--- src/rtl/snoop_bus_pkg.sv ---
// Shared encodings for the snoopy bus: transaction ops, sequencer states and
// the sizing helper for the memory read counter.
package snoop_bus_pkg;

  localparam logic [1:0] OP_READ    = 2'b00;
  localparam logic [1:0] OP_WMISS   = 2'b01;
  localparam logic [1:0] OP_UPGRADE = 2'b10;
  localparam logic [1:0] OP_RSVD    = 2'b11;

  typedef enum logic [2:0] {
    IDLE  = 3'd0,
    ADDR  = 3'd1,
    SNOOP = 3'd2,
    DATA  = 3'd3,
    INV   = 3'd4,
    WB    = 3'd5,
    DONE  = 3'd6
  } state_t;

  function automatic int cnt_width(input int lat);
    return $clog2(lat + 1);
  endfunction

endpackage

--- src/rtl/snoop_bus_arbiter_if.sv ---
// Snoopy bus bundle between the arbiter (master) and the cache controllers
// (slave): requests, broadcast, snoop responses and completion indications.
interface snoop_bus_arbiter_if #(
  parameter int N_REQ  = 2,
  parameter int ADDR_W = 8
);
  logic [N_REQ-1:0]        req;
  logic [2*N_REQ-1:0]      req_op;
  logic [ADDR_W*N_REQ-1:0] req_addr;
  logic [N_REQ-1:0]        grant;
  logic                    bus_valid;
  logic [1:0]              bus_op;
  logic [ADDR_W-1:0]       bus_addr;
  logic [N_REQ-1:0]        snoop_shr;
  logic [N_REQ-1:0]        snoop_mod;
  logic [N_REQ-1:0]        inv_ack;
  logic                    write_back_done;
  logic                    read_done;
  logic                    read_shared;
  logic                    send_abort;
  logic                    all_inv_done;
  logic                    done;

  modport master (
    input  req, req_op, req_addr, snoop_shr, snoop_mod, inv_ack, write_back_done,
    output grant, bus_valid, bus_op, bus_addr, read_done, read_shared,
           send_abort, all_inv_done, done
  );

  modport slave (
    output req, req_op, req_addr, snoop_shr, snoop_mod, inv_ack, write_back_done,
    input  grant, bus_valid, bus_op, bus_addr, read_done, read_shared,
           send_abort, all_inv_done, done
  );
endinterface

--- src/rtl/rr_arbiter.sv ---
// Combinational round-robin picker: searches upward from last_grant+1 and
// returns a one-hot selection (all zero when nobody requests).
module rr_arbiter #(
  parameter int N_REQ = 2,
  localparam int IDX_W = (N_REQ > 1) ? $clog2(N_REQ) : 1
) (
  input  logic [N_REQ-1:0] req,
  input  logic [IDX_W-1:0] last_grant,
  output logic [N_REQ-1:0] sel
);

  logic [IDX_W-1:0] idx;
  logic             found;

  always_comb begin
    sel   = '0;
    found = 1'b0;
    idx   = '0;
    for (int k = 1; k <= N_REQ; k++) begin
      idx = IDX_W'((int'(last_grant) + k) % N_REQ);
      if (!found && req[idx]) begin
        sel[idx] = 1'b1;
        found    = 1'b1;
      end
    end
  end

endmodule

--- src/rtl/snoop_bus_arbiter.sv ---
// Snoopy bus arbiter: grants one controller at a time and walks its
// transaction through broadcast, snoop, memory read, invalidate or write-back.
module snoop_bus_arbiter
  import snoop_bus_pkg::*;
#(
  parameter int N_REQ    = 2,
  parameter int ADDR_W   = 8,
  parameter int READ_LAT = 3
) (
  input  logic                clk,
  input  logic                reset_n,
  snoop_bus_arbiter_if.master bus
);

  localparam int IDX_W = (N_REQ > 1) ? $clog2(N_REQ) : 1;
  localparam int CNT_W = cnt_width(READ_LAT);

  state_t            state_reg, state_next;
  logic [N_REQ-1:0]  sel_reg, arb_sel, others, pend_reg;
  logic [IDX_W-1:0]  last_grant_reg, sel_idx;
  logic [1:0]        op_reg, pick_op;
  logic [ADDR_W-1:0] addr_reg, pick_addr;
  logic [CNT_W-1:0]  cnt_reg;
  logic              shr_reg, snoop_hit_mod, last_beat, inv_clear;
  logic [1:0]        op_arr   [N_REQ];
  logic [ADDR_W-1:0] addr_arr [N_REQ];

  generate
    for (genvar gi = 0; gi < N_REQ; gi++) begin : g_unpack
      assign op_arr[gi]   = bus.req_op[2*gi +: 2];
      assign addr_arr[gi] = bus.req_addr[ADDR_W*gi +: ADDR_W];
    end
  endgenerate

  rr_arbiter #(.N_REQ(N_REQ)) u_rr (
    .req        (bus.req),
    .last_grant (last_grant_reg),
    .sel        (arb_sel)
  );

  always_comb begin
    pick_op   = '0;
    pick_addr = '0;
    sel_idx   = '0;
    for (int i = 0; i < N_REQ; i++) begin
      if (arb_sel[i]) begin
        pick_op   = op_arr[i];
        pick_addr = addr_arr[i];
      end
      if (sel_reg[i]) sel_idx = IDX_W'(i);
    end
  end

  // The granted controller never snoops or acks its own transaction.
  assign others        = ~sel_reg;
  assign snoop_hit_mod = |(bus.snoop_mod & others);
  assign last_beat     = (cnt_reg == CNT_W'(1));
  assign inv_clear     = (pend_reg == '0);

  always_ff @(posedge clk or negedge reset_n) begin
    if (!reset_n) state_reg <= IDLE;
    else          state_reg <= state_next;
  end

  always_ff @(posedge clk or negedge reset_n) begin
    if (!reset_n) begin
      sel_reg        <= '0;
      last_grant_reg <= IDX_W'(N_REQ - 1);
      op_reg         <= '0;
      addr_reg       <= '0;
      shr_reg        <= 1'b0;
      cnt_reg        <= '0;
      pend_reg       <= '0;
    end else begin
      case (state_reg)
        IDLE: if (|bus.req) begin
          sel_reg  <= arb_sel;
          op_reg   <= pick_op;
          addr_reg <= pick_addr;
        end
        SNOOP: begin
          shr_reg  <= |(bus.snoop_shr & others);
          cnt_reg  <= CNT_W'(READ_LAT);
          pend_reg <= others;
        end
        DATA: begin
          cnt_reg  <= cnt_reg - CNT_W'(1);
          pend_reg <= others;
        end
        INV:     pend_reg <= pend_reg & ~bus.inv_ack;
        DONE:    last_grant_reg <= sel_idx;
        default: ;
      endcase
    end
  end

  always_comb begin
    state_next = state_reg;
    case (state_reg)
      IDLE:  if (|bus.req) state_next = ADDR;
      ADDR:  state_next = SNOOP;
      SNOOP: begin
        if (snoop_hit_mod) state_next = WB;
        else begin
          case (op_reg)
            OP_READ, OP_WMISS: state_next = DATA;
            OP_UPGRADE:        state_next = INV;
            default:           state_next = DONE;
          endcase
        end
      end
      DATA:    if (last_beat) state_next = (op_reg == OP_WMISS) ? INV : DONE;
      INV:     if (inv_clear) state_next = DONE;
      WB:      if (bus.write_back_done) state_next = DONE;
      DONE:    state_next = IDLE;
      default: state_next = IDLE;
    endcase
  end

  always_comb begin
    bus.grant        = (state_reg == IDLE) ? '0 : sel_reg;
    bus.bus_valid    = (state_reg == ADDR);
    bus.bus_op       = op_reg;
    bus.bus_addr     = addr_reg;
    bus.read_done    = (state_reg == DATA) && last_beat;
    bus.read_shared  = (state_reg == DATA) && last_beat && (op_reg == OP_READ) && shr_reg;
    bus.send_abort   = (state_reg == WB);
    bus.all_inv_done = (state_reg == INV) && inv_clear;
    bus.done         = (state_reg == DONE);
  end

endmodule
--- src/flat_wrapper.sv ---
// flat-port wrapper written by rule: the top's interface ports become plain ports
module snoop_bus_arbiter_flat import snoop_bus_pkg::*;
#(
  parameter int N_REQ    = 2,
  parameter int ADDR_W   = 8,
  parameter int READ_LAT = 3
)
  (clk, reset_n, bus_req, bus_req_op, bus_req_addr, bus_snoop_shr, bus_snoop_mod, bus_inv_ack, bus_write_back_done, bus_grant, bus_bus_valid, bus_bus_op, bus_bus_addr, bus_read_done, bus_read_shared, bus_send_abort, bus_all_inv_done, bus_done);
  snoop_bus_arbiter_if #(.N_REQ(N_REQ), .ADDR_W(ADDR_W)) bus_i ();
  input  logic clk;
  input  logic reset_n;
  input wire logic [$bits(bus_i.req)-1:0] bus_req;
  input wire logic [$bits(bus_i.req_op)-1:0] bus_req_op;
  input wire logic [$bits(bus_i.req_addr)-1:0] bus_req_addr;
  input wire logic [$bits(bus_i.snoop_shr)-1:0] bus_snoop_shr;
  input wire logic [$bits(bus_i.snoop_mod)-1:0] bus_snoop_mod;
  input wire logic [$bits(bus_i.inv_ack)-1:0] bus_inv_ack;
  input wire logic [$bits(bus_i.write_back_done)-1:0] bus_write_back_done;
  output wire logic [$bits(bus_i.grant)-1:0] bus_grant;
  output wire logic [$bits(bus_i.bus_valid)-1:0] bus_bus_valid;
  output wire logic [$bits(bus_i.bus_op)-1:0] bus_bus_op;
  output wire logic [$bits(bus_i.bus_addr)-1:0] bus_bus_addr;
  output wire logic [$bits(bus_i.read_done)-1:0] bus_read_done;
  output wire logic [$bits(bus_i.read_shared)-1:0] bus_read_shared;
  output wire logic [$bits(bus_i.send_abort)-1:0] bus_send_abort;
  output wire logic [$bits(bus_i.all_inv_done)-1:0] bus_all_inv_done;
  output wire logic [$bits(bus_i.done)-1:0] bus_done;
  assign bus_i.req = bus_req;
  assign bus_i.req_op = bus_req_op;
  assign bus_i.req_addr = bus_req_addr;
  assign bus_i.snoop_shr = bus_snoop_shr;
  assign bus_i.snoop_mod = bus_snoop_mod;
  assign bus_i.inv_ack = bus_inv_ack;
  assign bus_i.write_back_done = bus_write_back_done;
  assign bus_grant = bus_i.grant;
  assign bus_bus_valid = bus_i.bus_valid;
  assign bus_bus_op = bus_i.bus_op;
  assign bus_bus_addr = bus_i.bus_addr;
  assign bus_read_done = bus_i.read_done;
  assign bus_read_shared = bus_i.read_shared;
  assign bus_send_abort = bus_i.send_abort;
  assign bus_all_inv_done = bus_i.all_inv_done;
  assign bus_done = bus_i.done;
  snoop_bus_arbiter #(.N_REQ(N_REQ), .ADDR_W(ADDR_W), .READ_LAT(READ_LAT)) u_core (.clk(clk), .reset_n(reset_n), .bus(bus_i));
endmodule
--- config.mk ---
export PLATFORM = ihp-sg13g2
export DESIGN_NAME = snoop_bus_arbiter_flat
export DESIGN_NICKNAME = d
export VERILOG_FILES = /design/src/rtl/snoop_bus_pkg.sv /design/src/rtl/snoop_bus_arbiter_if.sv /design/src/rtl/rr_arbiter.sv /design/src/rtl/snoop_bus_arbiter.sv /design/src/flat_wrapper.sv
export SDC_FILE = /design/constraint.sdc
export NUM_CORES = 1
export LEC_CHECK = 0
export BUFFER_PORTS_ARGS = -buffer_cell sg13g2_buf_2
export CORE_MARGIN = 20
export CORE_UTILIZATION = 50
export CTS_CLUSTER_DIAMETER = 150
export DETAILED_ROUTE_END_ITERATION = 10
export GPL_TIMING_DRIVEN = 0
export PLACE_DENSITY = 0.82
export SLEW_MARGIN = 15
export SYNTH_ARGS = -nofsm -noshare
export SYNTH_HDL_FRONTEND = slang
export SYNTH_SLANG_ARGS = --single-unit
--- constraint.sdc ---
create_clock -name clk -period 1.6 [get_ports clk]
set_input_delay 0.24 -clock clk [delete_from_list [all_inputs] [get_ports clk]]
set_output_delay 0.24 -clock clk [all_outputs]
set_load 0.01 [all_outputs]
# [After elaboration in Yosys (flattened, before gate mapping)]
# Index checks and enable logic that the tools add are counted.
# Widths: inputs -> output; s select.
[word_totals] ff_bits=21 latchBits=0 mem_bits_rw=0 rom_bits=0 output_inout_bits=18 wordCells=81 memories=0
[classes] add_sub_neg=3 multipliers=0 div_mod_pow=0 n_lt_le_gt_ge=4 eq_ne=13 shift=0 n_mux=27 bitwise=6 n_reduce_logical=20
[op_table] op="$pmux 3 s6" n=1
[op_table] op="$mux 8" n=2
[op_table] op="$mux 3" n=5
[op_table] op="$mux 2" n=6
[op_table] op="$reduce_or 2->1" n=5
[op_table] op="$eq 3x3->1 const B" n=3
[op_table] op="$mux 1" n=8
[op_table] op="$pmux 2 s2" n=2
[op_table] op="$logic_and 1x1->1" n=7
[op_table] op="$and 2x2->2" n=3
[op_table] op="$eq 3x2->1 const B" n=2
[op_table] op="$ne 2x1->1 const B" n=3
[op_table] op="$pmux 3 s2" n=1
[op_table] op="$eq 2x1->1 const B" n=2
[op_table] op="$logic_not 2->1" n=2
[op_table] op="$lt 1x2->1 const B" n=2
[op_table] op="$not 2->2" n=2
[op_table] op="$reduce_and 4->1" n=1
[op_table] op="$reduce_bool 2->1" n=2
[op_table] op="$eq 3x1->1 const B" n=1
[op_table] op="$logic_not 3->1" n=1
[op_table] op="$add 1x1->1 const B" n=2
[op_table] op="$demux 1 s1" n=2
[op_table] op="$eq 2x2->1 const B" n=1
[op_table] op="6 further kinds" n=7

# [Depth between registers and ports, before layout]
# Gate-level depths: netlist (run 1).
[logic_depth] ltp_word=10 ltp_mapped=6

# [Cells and area by module]
# From an unflattened synthesis (run 1), not the netlist that was laid out.
[unflattened] hier_cells=133 area_unflattened_um2=2147.8
[modules_own_cells] module="snoop_bus_arbiter" n_inst=1 cells_each=129 area_per_inst_um2=2115.1 seq_area_each_um2=1028.8
[modules_own_cells] module="rr_arbiter" n_inst=1 cells_each=4 area_per_inst_um2=32.7 seq_area_each_um2=0.0

# [Worst setup path before layout (run 1)]
# No wires, ideal clock.
[synth_timing] path_kind="register to output" from="register u_core.state_reg[1]" to="output port bus_read_shared" arrival_ns=0.810 t_required_ns=1.360 slack_ns=0.550 stages_incl_launch_ff=5 path_buffers=1 cell_sequence="dfrbpq_1 -> buf_2 -> nand2b_1 -> nor3_1 -> and3_1"
[synth_between] elab_chain_cells=4
[synth_rtl] element="start, declared" line_no="snoop_bus_arbiter.sv:18" source="state_t state_reg, state_next;"
[synth_rtl] element="start signal, assigned" line_no="snoop_bus_arbiter.sv:62" source="else state_reg <= state_next;"
[synth_rtl] element="$eq 3x2->1"
[synth_rtl] element="$logic_and 1x1->1"
[synth_rtl] element="via bus_read_done" line_no="flat_wrapper.sv:23" source="output wire logic [$bits(bus_i.read_done)-1:0] bus_read_done;"
[synth_rtl] element="$logic_and 1x1->1 (2 in series)" line_no="snoop_bus_arbiter.sv:126" source="bus.read_shared = (state_reg == DATA) && last_beat && (op_reg == OP_READ) && shr_reg;"
[synth_rtl] element="end, declared" line_no="flat_wrapper.sv:24" source="output wire logic [$bits(bus_i.read_shared)-1:0] bus_read_shared;"
# The timed path passes the listed nets, and every way through them passes these cells.

# [Worst setup path in the final report (run 1)]
[layout_timing] from="register u_core.state_reg[1]" to="output port bus_read_shared"
[layout_between] elab_chain_cells=4
[layout_rtl] element="$eq 3x2->1" line_no="snoop_bus_arbiter.sv:126"
[layout_rtl] element="$logic_and 1x1->1 (3 in series)" line_no="snoop_bus_arbiter.sv:126"
# Every way passes these cells.

==> results of run 1 <==
-- layer usage --
| metal | vias to the layer above | track usage (%) |
|---|---|---|
| Metal5 | - | 0 |
| Metal4 | 0 | 0 |
| Metal3 | 26 | 10.9 |
| Metal2 | 493 | 17.4 |
| Metal1 | 581 | - |
-- worst max path at each step --
stage / start / endpoint / slack (ns)
3_3_place_gp: u_core.state_reg[1] / bus_read_shared / 0.50
2_1_floorplan: u_core.state_reg[1] / bus_read_shared / 0.55
5_1_grt: u_core.state_reg[1] / bus_read_shared / 0.009
3_5_place_dp: u_core.state_reg[0] / u_core.bus.bus_addr[4] / 0.24
6_report: u_core.state_reg[1] / bus_read_shared / 0.10
4_1_cts: u_core.state_reg[1] / bus_read_shared / 0.08
-- layout make-up --
class                           count  area share (%)
Clock inverter                      3           0.622
Sequential cell                    21            39.2
Buffer                              6            4.49
Multi-Input combinational cell     96            33.4
Clock buffer                        5            1.73
Timing Repair Buffer               58            19.4
Inverter                            6            1.24
-- tightest hold or removal path: cells and delay by family --
kind	cells	cell delay, ns
AOI/OAI and AO/OA	1	0.04
buffers and inverters	1	0.05
and+or+nand+nor	1	0.03
-- power breakdown --
part	switching (mW)	internal (mW)	total [mW]
logic	0.462	0.424	0.886
clock network	0.120	0.0681	0.188
registers	0.114	1.06	1.17
total	0.695	1.55	2.24
-- timing repair --
action,CTS,global route
hold endpoints to repair,0,0
resized for setup,0,1
setup endpoints to repair,0,1
-- placed cells by master, fill, tap and decap left out, drive strengths merged --
master	netlist	final
inv	6	9
dfrbpq	21	21
nand3	1	1
and2	1	1
mux2	2	2
buf	6	69
nand2b	7	7
a221oi	2	2
a21oi	1	1
a21o	2	2
a22oi	14	14
nor2b	3	3
nand2	34	34
and3	3	3
o21ai	9	9
or2	1	1
nor3	3	3
nor2	13	13
-- cell families after synthesis --
group / count (synthesis) / share of synthesized area (%)
DFF: 21 / 50.2
buffers and inverters: 12 / 7.35
and+or+nand+nor: 66 / 26.1
AOI/OAI and AO/OA: 28 / 14.5
muxes: 2 / 1.77
-- through the flow --
step                      utilization, %  power [mW]  instances  setup slack, ns
after floorplan                        -        1.73        129            0.550
after global placement              64.3        1.99        177            0.501
after detailed placement            66.2        2.06        187            0.243
after CTS                           67.8        2.25        195           0.0804
after global routing                68.0        2.39        195          0.00904
final                               68.0        2.24        195            0.101
==> impl_metrics.json, run 1 <==
{
  "yosysTopAreaCell": "dfrbpq_1",
  "grt_start_max_net_pins": 9,
  "critPathKind": "flop to output port",
  "hold_start": "bus_req_op[1]",
  "cts_buffer_depth": 2,
  "yosys.area.top_type_share_pct": 50.2,
  "die_width_um": 104,
  "ys_seq_elements": 21,
  "dieArea_um2": 10800,
  "fin_crit_ns": 1.50,
  "start_util_pct": 53.1,
  "wl_metal2_mm": 2.46,
  "synth_flop_cell": "dfrbpq_1",
  "ys_seq_area_share_pct": 50.2,
  "ant_nets": 0,
  "numClockSinks": 21,
  "overflow": 0,
  "drt-wirelength-per-cell_um": 25.1,
  "grt_antenna_before_repair": 0,
  "drv_slew": 0,
  "gp_congestion": 0.602,
  "r2r_setup_slack_ns": 0.21,
  "worstMarginPinSlew_ns": 0.241,
  "synthCells": 129,
  "htreeDepth": 2,
  "syn_area_um2": 2050,
  "synth_common_cells": "nand2_1, dfrbpq_1, a22oi_1, nor2_1, o21ai_1",
  "cpPeakStageDelay_ns": 0.26,
  "crit_fanout": 8,
  "grt_setup_unrepaired": "no",
  "n_fill_cell": 223,
  "max_slew_margin_pct": 90.4,
  "syn_avg_cell_area_um2": 15.9,
  "worst-path-stages": 6,
  "dpl-instance-area_um2": 2560,
  "largest_reg_flops": 8,
  "multi_input_area_um2": 876,
  "clk_pin_slew_ns": 0.07,
  "start_kind": "flop",
  "num_tap_cells": 0,
  "vdd_ir_drop_max_v": 0.00657,
  "drt_iter0_drc": 64,
  "slowest_stage": "dfrbpq_1",
  "timing.critical_path.mode_cell": "buf_2",
  "vias_per_cell": 5.64,
  "rows": 16,
  "path_cells": "buf_2 -> buf_1 -> nand2b_1 -> nor3_2 -> and3_1 -> buf_2",
  "dp_hpwl_mm": 3.99,
  "max-cap-violations": 0,
  "ios": 49,
  "fin_worst_skew_ns": 0.00513,
  "hold_ws_ns": 0.224,
  "root_buffer": "buf_2",
  "max_freq_mhz": 667,
  "min_period_over_period_pct": 93.7,
  "cts_setup_buffers": 0,
  "critical-path-top-delay-family": "simple AND/OR/NAND/NOR gates",
  "drc": 0,
  "synth_nets": 160,
  "n_antenna_cell": 0,
  "wl_mm": 4.89,
  "cts_tree": "built",
  "drv_fanout": 0,
  "crit_buf_inv": 3,
  "endpoint_kind": "output port",
  "r2r.worst_path.cells": 8,
  "drive_gt1_share_pct": 32.3,
  "leakage_nw": 89.3,
  "arrival_ns": 1.26,
  "hold_buffers": 0,
  "port_buffers": 48,
  "setup_violations": 0,
  "crit_required_ns": 1.36,
  "p_per_area_nw_per_um2": 855,
  "yosysWarnings": 1,
  "routed-wl-metal3_mm": 2.30,
  "yosysUniqueCellTypes": 23,
  "min_to": "u_core.bus.bus_op[1]",
  "synth.most_common_cell": "nand2_1",
  "wl_metal4_um": 134,
  "grt_usage_pct": 6.86,
  "status": "finished, final reports clean",
  "setup_tns_ns": 0,
  "cts_buffers": 5,
  "fin_area_um2": 2630,
  "areaGrowthSynthToFinish_pct": 28.2,
  "vias": 1100,
  "holdPathStages": 3,
  "synthTopCellsByArea": "dfrbpq_1, nand2_1, a22oi_1",
  "seq_area_um2": 1030,
  "r2r_end": "u_core.bus.bus_addr[4]",
  "grt_pass1_wl_mm": 7.74,
  "hold_class": "input pin to flop",
  "firstDrtPassIters": 4,
  "core_area_um2": 3860,
  "fin_nets": 225,
  "first_global_vias": 1167,
  "clkLatencyLatePin_ns": 0.20,
  "finalHoldViolCount": 0,
  "dieHeight_um": 104,
  "top_layer_used": "Metal4",
  "worst_r2r_startpoint": "u_core.state_reg[2]"
}
Note: power is estimated with default switching activity, not from simulation.
==> run 2: changes to the inputs <==
REMOVE_ABC_BUFFERS = 1   (was not set)
==> run 2 against run 1 <==
  * Core utilization is 2.9 points lower
  * Critical endpoint unchanged
  * Sequential share of layout area is 1.7 points higher
  * Via count is 2.9% lower
  * Cell count is 2.1% lower
==> impl_metrics.json, run 2 (synthesis results as in run 1) <==
{
  "status": "finished, final reports clean",
  "final_common_cell": "buf_2",
  "cts-resized-gates": 0,
  "dieArea_um2": 10800,
  "grt_antenna_before_repair": 0,
  "vdd_ir_drop_max_v": 0.0130,
  "max_freq_mhz": 737,
  "critPathKind": "flop to output port",
  "min_period_over_period_pct": 84.7,
  "largest_reg_flops": 8,
  "clk_pin_slew_ns": 0.07,
  "ant_nets": 0,
  "r2r_setup_slack_ns": 0.36,
  "sw_frac_of_total_pct": 31.5,
  "grt_pass1_wl_mm": 7.57,
  "drive_gt1_share_pct": 29.3,
  "drt-wirelength-per-cell_um": 25.3,
  "num_tap_cells": 0,
  "setup_violations": 0,
  "port_buffers": 48,
  "root_buffer": "buf_2",
  "mostFrequentLayoutCells": "buf_2, nand2_1, dfrbpq_1",
  "hold_buffers": 0,
  "first_global_vias": 1158,
  "endpoint_kind": "output port",
  "n_antenna_cell": 0,
  "p_int_mw": 1.48,
  "core_area_um2": 3860,
  "htreeDepth": 2,
  "cts_buffer_depth": 2,
  "grt_usage_pct": 6.58,
  "crit_fanout": 8,
  "use_metal2_pct": 16.6,
  "ios": 49,
  "dp_hpwl_mm": 4.02,
  "grt_setup_unrepaired": "no",
  "power_frac_seq_pct": 53.7,
  "use_metal4_pct": 0,
  "pre_cts_ws_ns": 0.367,
  "cts_buffers": 5,
  "grt_start_max_net_pins": 9,
  "vias_per_cell": 5.59,
  "numClockSinks": 21,
  "p_per_area_nw_per_um2": 860,
  "drt_iter0_drc": 86,
  "leakage_nw": 96.3,
  "clockPowerShare_pct": 8.7,
  "fin_crit_ns": 1.36,
  "start_util_pct": 53.1,
  "drv_fanout": 0,
  "hold_class": "input pin to async pin",
  "arrival_ns": 1.12,
  "start_kind": "flop",
  "clkLatencyLatePin_ns": 0.20,
  "fin_worst_skew_ns": 0.00630,
  "gp_congestion": 0.598,
  "drc": 0,
  "max-cap-violations": 0,
  "timing.final.ws_setup_ns": 0.244,
  "worst_r2r_startpoint": "u_core.state_reg[2]",
  "worstMarginPinSlew_ns": 0.227,
  "wl_mm": 4.83,
  "combinationalPowerShare_pct": 37.6,
  "r2r.worst_path.cells": 6,
  "vias": 1068,
  "areaGrowthSynthToFinish_pct": 22.8,
  "p_switching_mw": 0.681,
  "finalHoldViolCount": 0,
  "dieHeight_um": 104,
  "n_fill_cell": 209,
  "grt.busiest_layer": "Metal2",
  "crit_required_ns": 1.36,
  "cts_setup_buffers": 0,
  "fin_nets": 221,
  "cts_tree": "built",
  "firstDrtPassIters": 4,
  "setup_tns_ns": 0,
  "overflow": 0,
  "drv_slew": 0,
  "max_slew_margin_pct": 90.9,
  "r2r_end": "u_core.bus.bus_addr[2]",
  "grtUsagemetal3_pct": 10.5,
  "die_width_um": 104,
  "rows": 16
}
-- run 2: cell count changes in the layout (fill, tap and decap cells not counted), sizes merged --
cell,previous run,this run
buf,69,65
-- run 2: worst max path at each step --
stage | from | to | slack (ns) | depth (start not counted)
detailed placement | u_core.state_reg[2] | u_core.bus.bus_op[1] | 0.37 | 6
global route | u_core.state_reg[2] | bus_read_shared | 0.13 | 5
finish | u_core.state_reg[2] | bus_read_shared | 0.24 | 5
global placement | u_core.state_reg[1] | u_core.state_reg[1] | 0.46 | 5
CTS | u_core.state_reg[2] | bus_read_shared | 0.23 | 5
floorplan | u_core.state_reg[1] | bus_read_shared | 0.57 | 3
-- run 2: final cells by class --
type,instances,area [µm²],area share [%]
repair buffers,60,523,20.8
clock inverters,3,16.3,0.649
clock buffers,5,45.4,1.80
flip-flops and latches,21,1030,40.9
inverters,6,32.7,1.30
multi-input cells,96,869,34.6
-- run 2: metrics by stage --
step / area (µm²) / utilization (%) / instances / hold slack [ns] / power (mW)
final: 2510 / 65.1 / 191 / 0.223 / 2.16
after global routing: 2510 / 65.1 / 191 / 0.202 / 2.30
after CTS: 2510 / 65.1 / 191 / 0.225 / 2.17
after detailed placement: 2450 / 63.5 / 183 / 0.278 / 1.99
after global placement: 2370 / 61.3 / 171 / 0.269 / 1.89
after floorplan: 1930 / - / 123 / 0.261 / 1.64
-- run 2: critical path, cell delays in order (launching register included) --
cell      delay (ns)
dfrbpq_1        0.20
buf_1           0.15
nand2b_1        0.16
nor3_1          0.17
and3_1          0.15
buf_2           0.08
-- run 2: routing by layer --
layer / vias to the layer above / share of wire (%) / wire (µm)
Metal2: 473 / 53 / 2580
Metal1: 577 / - / -
Metal5: - / 0 / 0
Metal3: 18 / 45 / 2190
Metal4: 0 / 1.4 / 69
-- run 2: power groups by stage --
stage	combinational [mW]	clock [mW]	sequential (mW)
after floorplan	0.431	0	1.21
after global placement	0.676	0	1.22
after detailed placement	0.819	0	1.17
after CTS	0.817	0.191	1.16
after global routing	0.902	0.215	1.18
final	0.812	0.188	1.16
==> run 3: changes to the inputs <==
CORE_UTILIZATION = 44   (was 50)
PLACE_DENSITY = 0.76   (was 0.82)
clock period = 1.2 ns   (was 1.6 ns; I/O delays follow)
==> run 3 against run 2 <==
  * Via count is 7.9% higher
  * Cell count is 3.1% higher
  * Largest power group unchanged
  * Clock skew is 0.0068 ns higher
  * Combinational power is 47% higher
  * Routed wire length is 0.75% higher
  * Non-clock buffer count is 6 higher
==> impl_metrics.json, run 3 (synthesis results as in run 1) <==
{
  "first_global_vias": 1119,
  "wl_mm": 4.87,
  "fin_crit_ns": 1.13,
  "crit_start": "u_core.state_reg[1]",
  "power_frac_seq_pct": 52.0,
  "areaGrowthSynthToFinish_pct": 27.0,
  "num_tap_cells": 0,
  "combinationalPowerShare_pct": 39.8,
  "cts_buffers": 5,
  "drv_fanout": 0,
  "leakage_nw": 125,
  "endpoint_kind": "flop",
  "overflow": 0,
  "start_kind": "flop",
  "max-cap-violations": 0,
  "start_util_pct": 47.1,
  "vdd_ir_drop_max_v": 0.0176,
  "worstMarginPinSlew_ns": 0.243,
  "n_antenna_cell": 0,
  "setup_violations": 0,
  "root_buffer": "buf_2",
  "wl_metal4_um": 177,
  "fin_nets": 227,
  "hold_ws_ns": 0.168,
  "max_freq_mhz": 883,
  "vias": 1152,
  "dieHeight_um": 108,
  "drive_gt1_share_pct": 32.5,
  "sw_frac_of_total_pct": 31.0,
  "p_int_mw": 2.06,
  "dp_hpwl_mm": 3.98,
  "timing.final.ws_setup_ns": 0.0671,
  "cts_tree": "built",
  "drv_slew": 0,
  "die_width_um": 108,
  "finalHoldViolCount": 0,
  "gp_congestion": 0.581,
  "p_total_mw": 2.98,
  "cts_buffer_depth": 2,
  "vias_per_cell": 5.85,
  "drc": 0,
  "mostFrequentLayoutCells": "buf_2, nand2_1, dfrbpq_1",
  "dieArea_um2": 11700,
  "crit_fanout": 8,
  "top_layer_used": "Metal4",
  "status": "finished, final reports clean",
  "drt_iter0_drc": 73,
  "clk_pin_slew_ns": 0.07,
  "p_switching_mw": 0.927,
  "rows": 17,
  "routed-wl-metal3_mm": 2.37,
  "n_fill_cell": 240,
  "htreeDepth": 2,
  "critPathKind": "flop to flop",
  "numClockSinks": 21,
  "final_common_cell": "buf_2",
  "clkLatencyLatePin_ns": 0.20,
  "grt_start_max_net_pins": 9,
  "largest_reg_flops": 8,
  "ant_nets": 0,
  "port_buffers": 48,
  "worst_r2r_startpoint": "u_core.state_reg[1]",
  "core_area_um2": 4350,
  "grt_antenna_before_repair": 0,
  "fin_cells": 197,
  "hold_buffers": 0,
  "dpl-instance-area_um2": 2450,
  "firstDrtPassIters": 4,
  "place_inst": 183,
  "pre_cts_ws_ns": -0.00673,
  "p_per_area_nw_per_um2": 1150,
  "max_slew_margin_pct": 90.3,
  "clockPowerShare_pct": 8.2,
  "ios": 49,
  "grt_pass1_wl_mm": 7.42,
  "fin_worst_skew_ns": 0.0131,
  "crit_required_ns": 1.29,
  "arrival_ns": 1.22,
  "grt_usage_pct": 5.82,
  "hold_class": "input pin to async pin",
  "drt-wirelength-per-cell_um": 24.7,
  "fin_area_um2": 2600,
  "min_period_over_period_pct": 94.4,
  "wl_metal2_mm": 2.32
}
run 3: changes by cell type in the layout (fill, tap and decap cells not counted), sizes merged:
cell | before | now
buf | 65 | 71
run 3: path summary, 6_finish.rpt:
check | slack, ns | to | cells past startpoint
max | 0.07 | u_core.state_reg[1] | 6
min | 0.17 | u_core.state_reg[2] | 1
max reg2reg | 0.07 | u_core.state_reg[1] | 6
min reg2reg | 0.29 | u_core.bus.bus_addr[4] | 2
max in group asynchronous | 0.46 | u_core.sel_reg[1] | 3
min in group clk | 0.18 | u_core.bus.bus_addr[6] | 3
run 3: cell type report:
class / count / area (µm²) / area share (%)
repair buffers: 66 / 595 / 22.9
inverters: 6 / 32.7 / 1.26
clock inverters: 3 / 16.3 / 0.628
flip-flops and latches: 21 / 1030 / 39.6
clock buffers: 5 / 45.4 / 1.74
multi-input cells: 96 / 882 / 33.9
run 3: power by group through the flow:
stage	registers (mW)	logic, mW	clock network, mW
global route	1.58	1.32	0.283
global placement	1.62	0.908	0
detailed placement	1.56	1.08	0
CTS	1.55	1.12	0.253
floorplan	1.61	0.575	0
finish	1.55	1.19	0.244
run 3: through the flow:
step                TNS (ns)  utilization [%]
floorplan                  0                -
global placement           0             54.4
detailed placement  -0.00673             56.4
CTS                        0             58.6
global route        -0.00515             59.8
finish                     0             59.8
run 3: repair_timing:
| item | in CTS | in global routing |
|---|---|---|
| endpoints found under the setup margin | 12 | 10 |
| pin swaps | 1 | 2 |
| gates resized for setup | 5 | 5 |
| setup buffers | 2 | 4 |
run 3: worst max-delay path, stage by stage (launching register included):
cell and delay, ns:
dfrbpq_1 0.19, buf_1 0.16, nor2b_2 0.19, and2_1 0.12, o21ai_1 0.10, nand2_1 0.09
mux2_1 0.17
run 3: layer usage:
| metal | GRT usage (%) | up-vias |
|---|---|---|
| Metal1 | - | 586 |
| Metal2 | 14.2 | 531 |
| Metal3 | 9.63 | 35 |
| Metal4 | 0 | 0 |
| Metal5 | 0 | - |
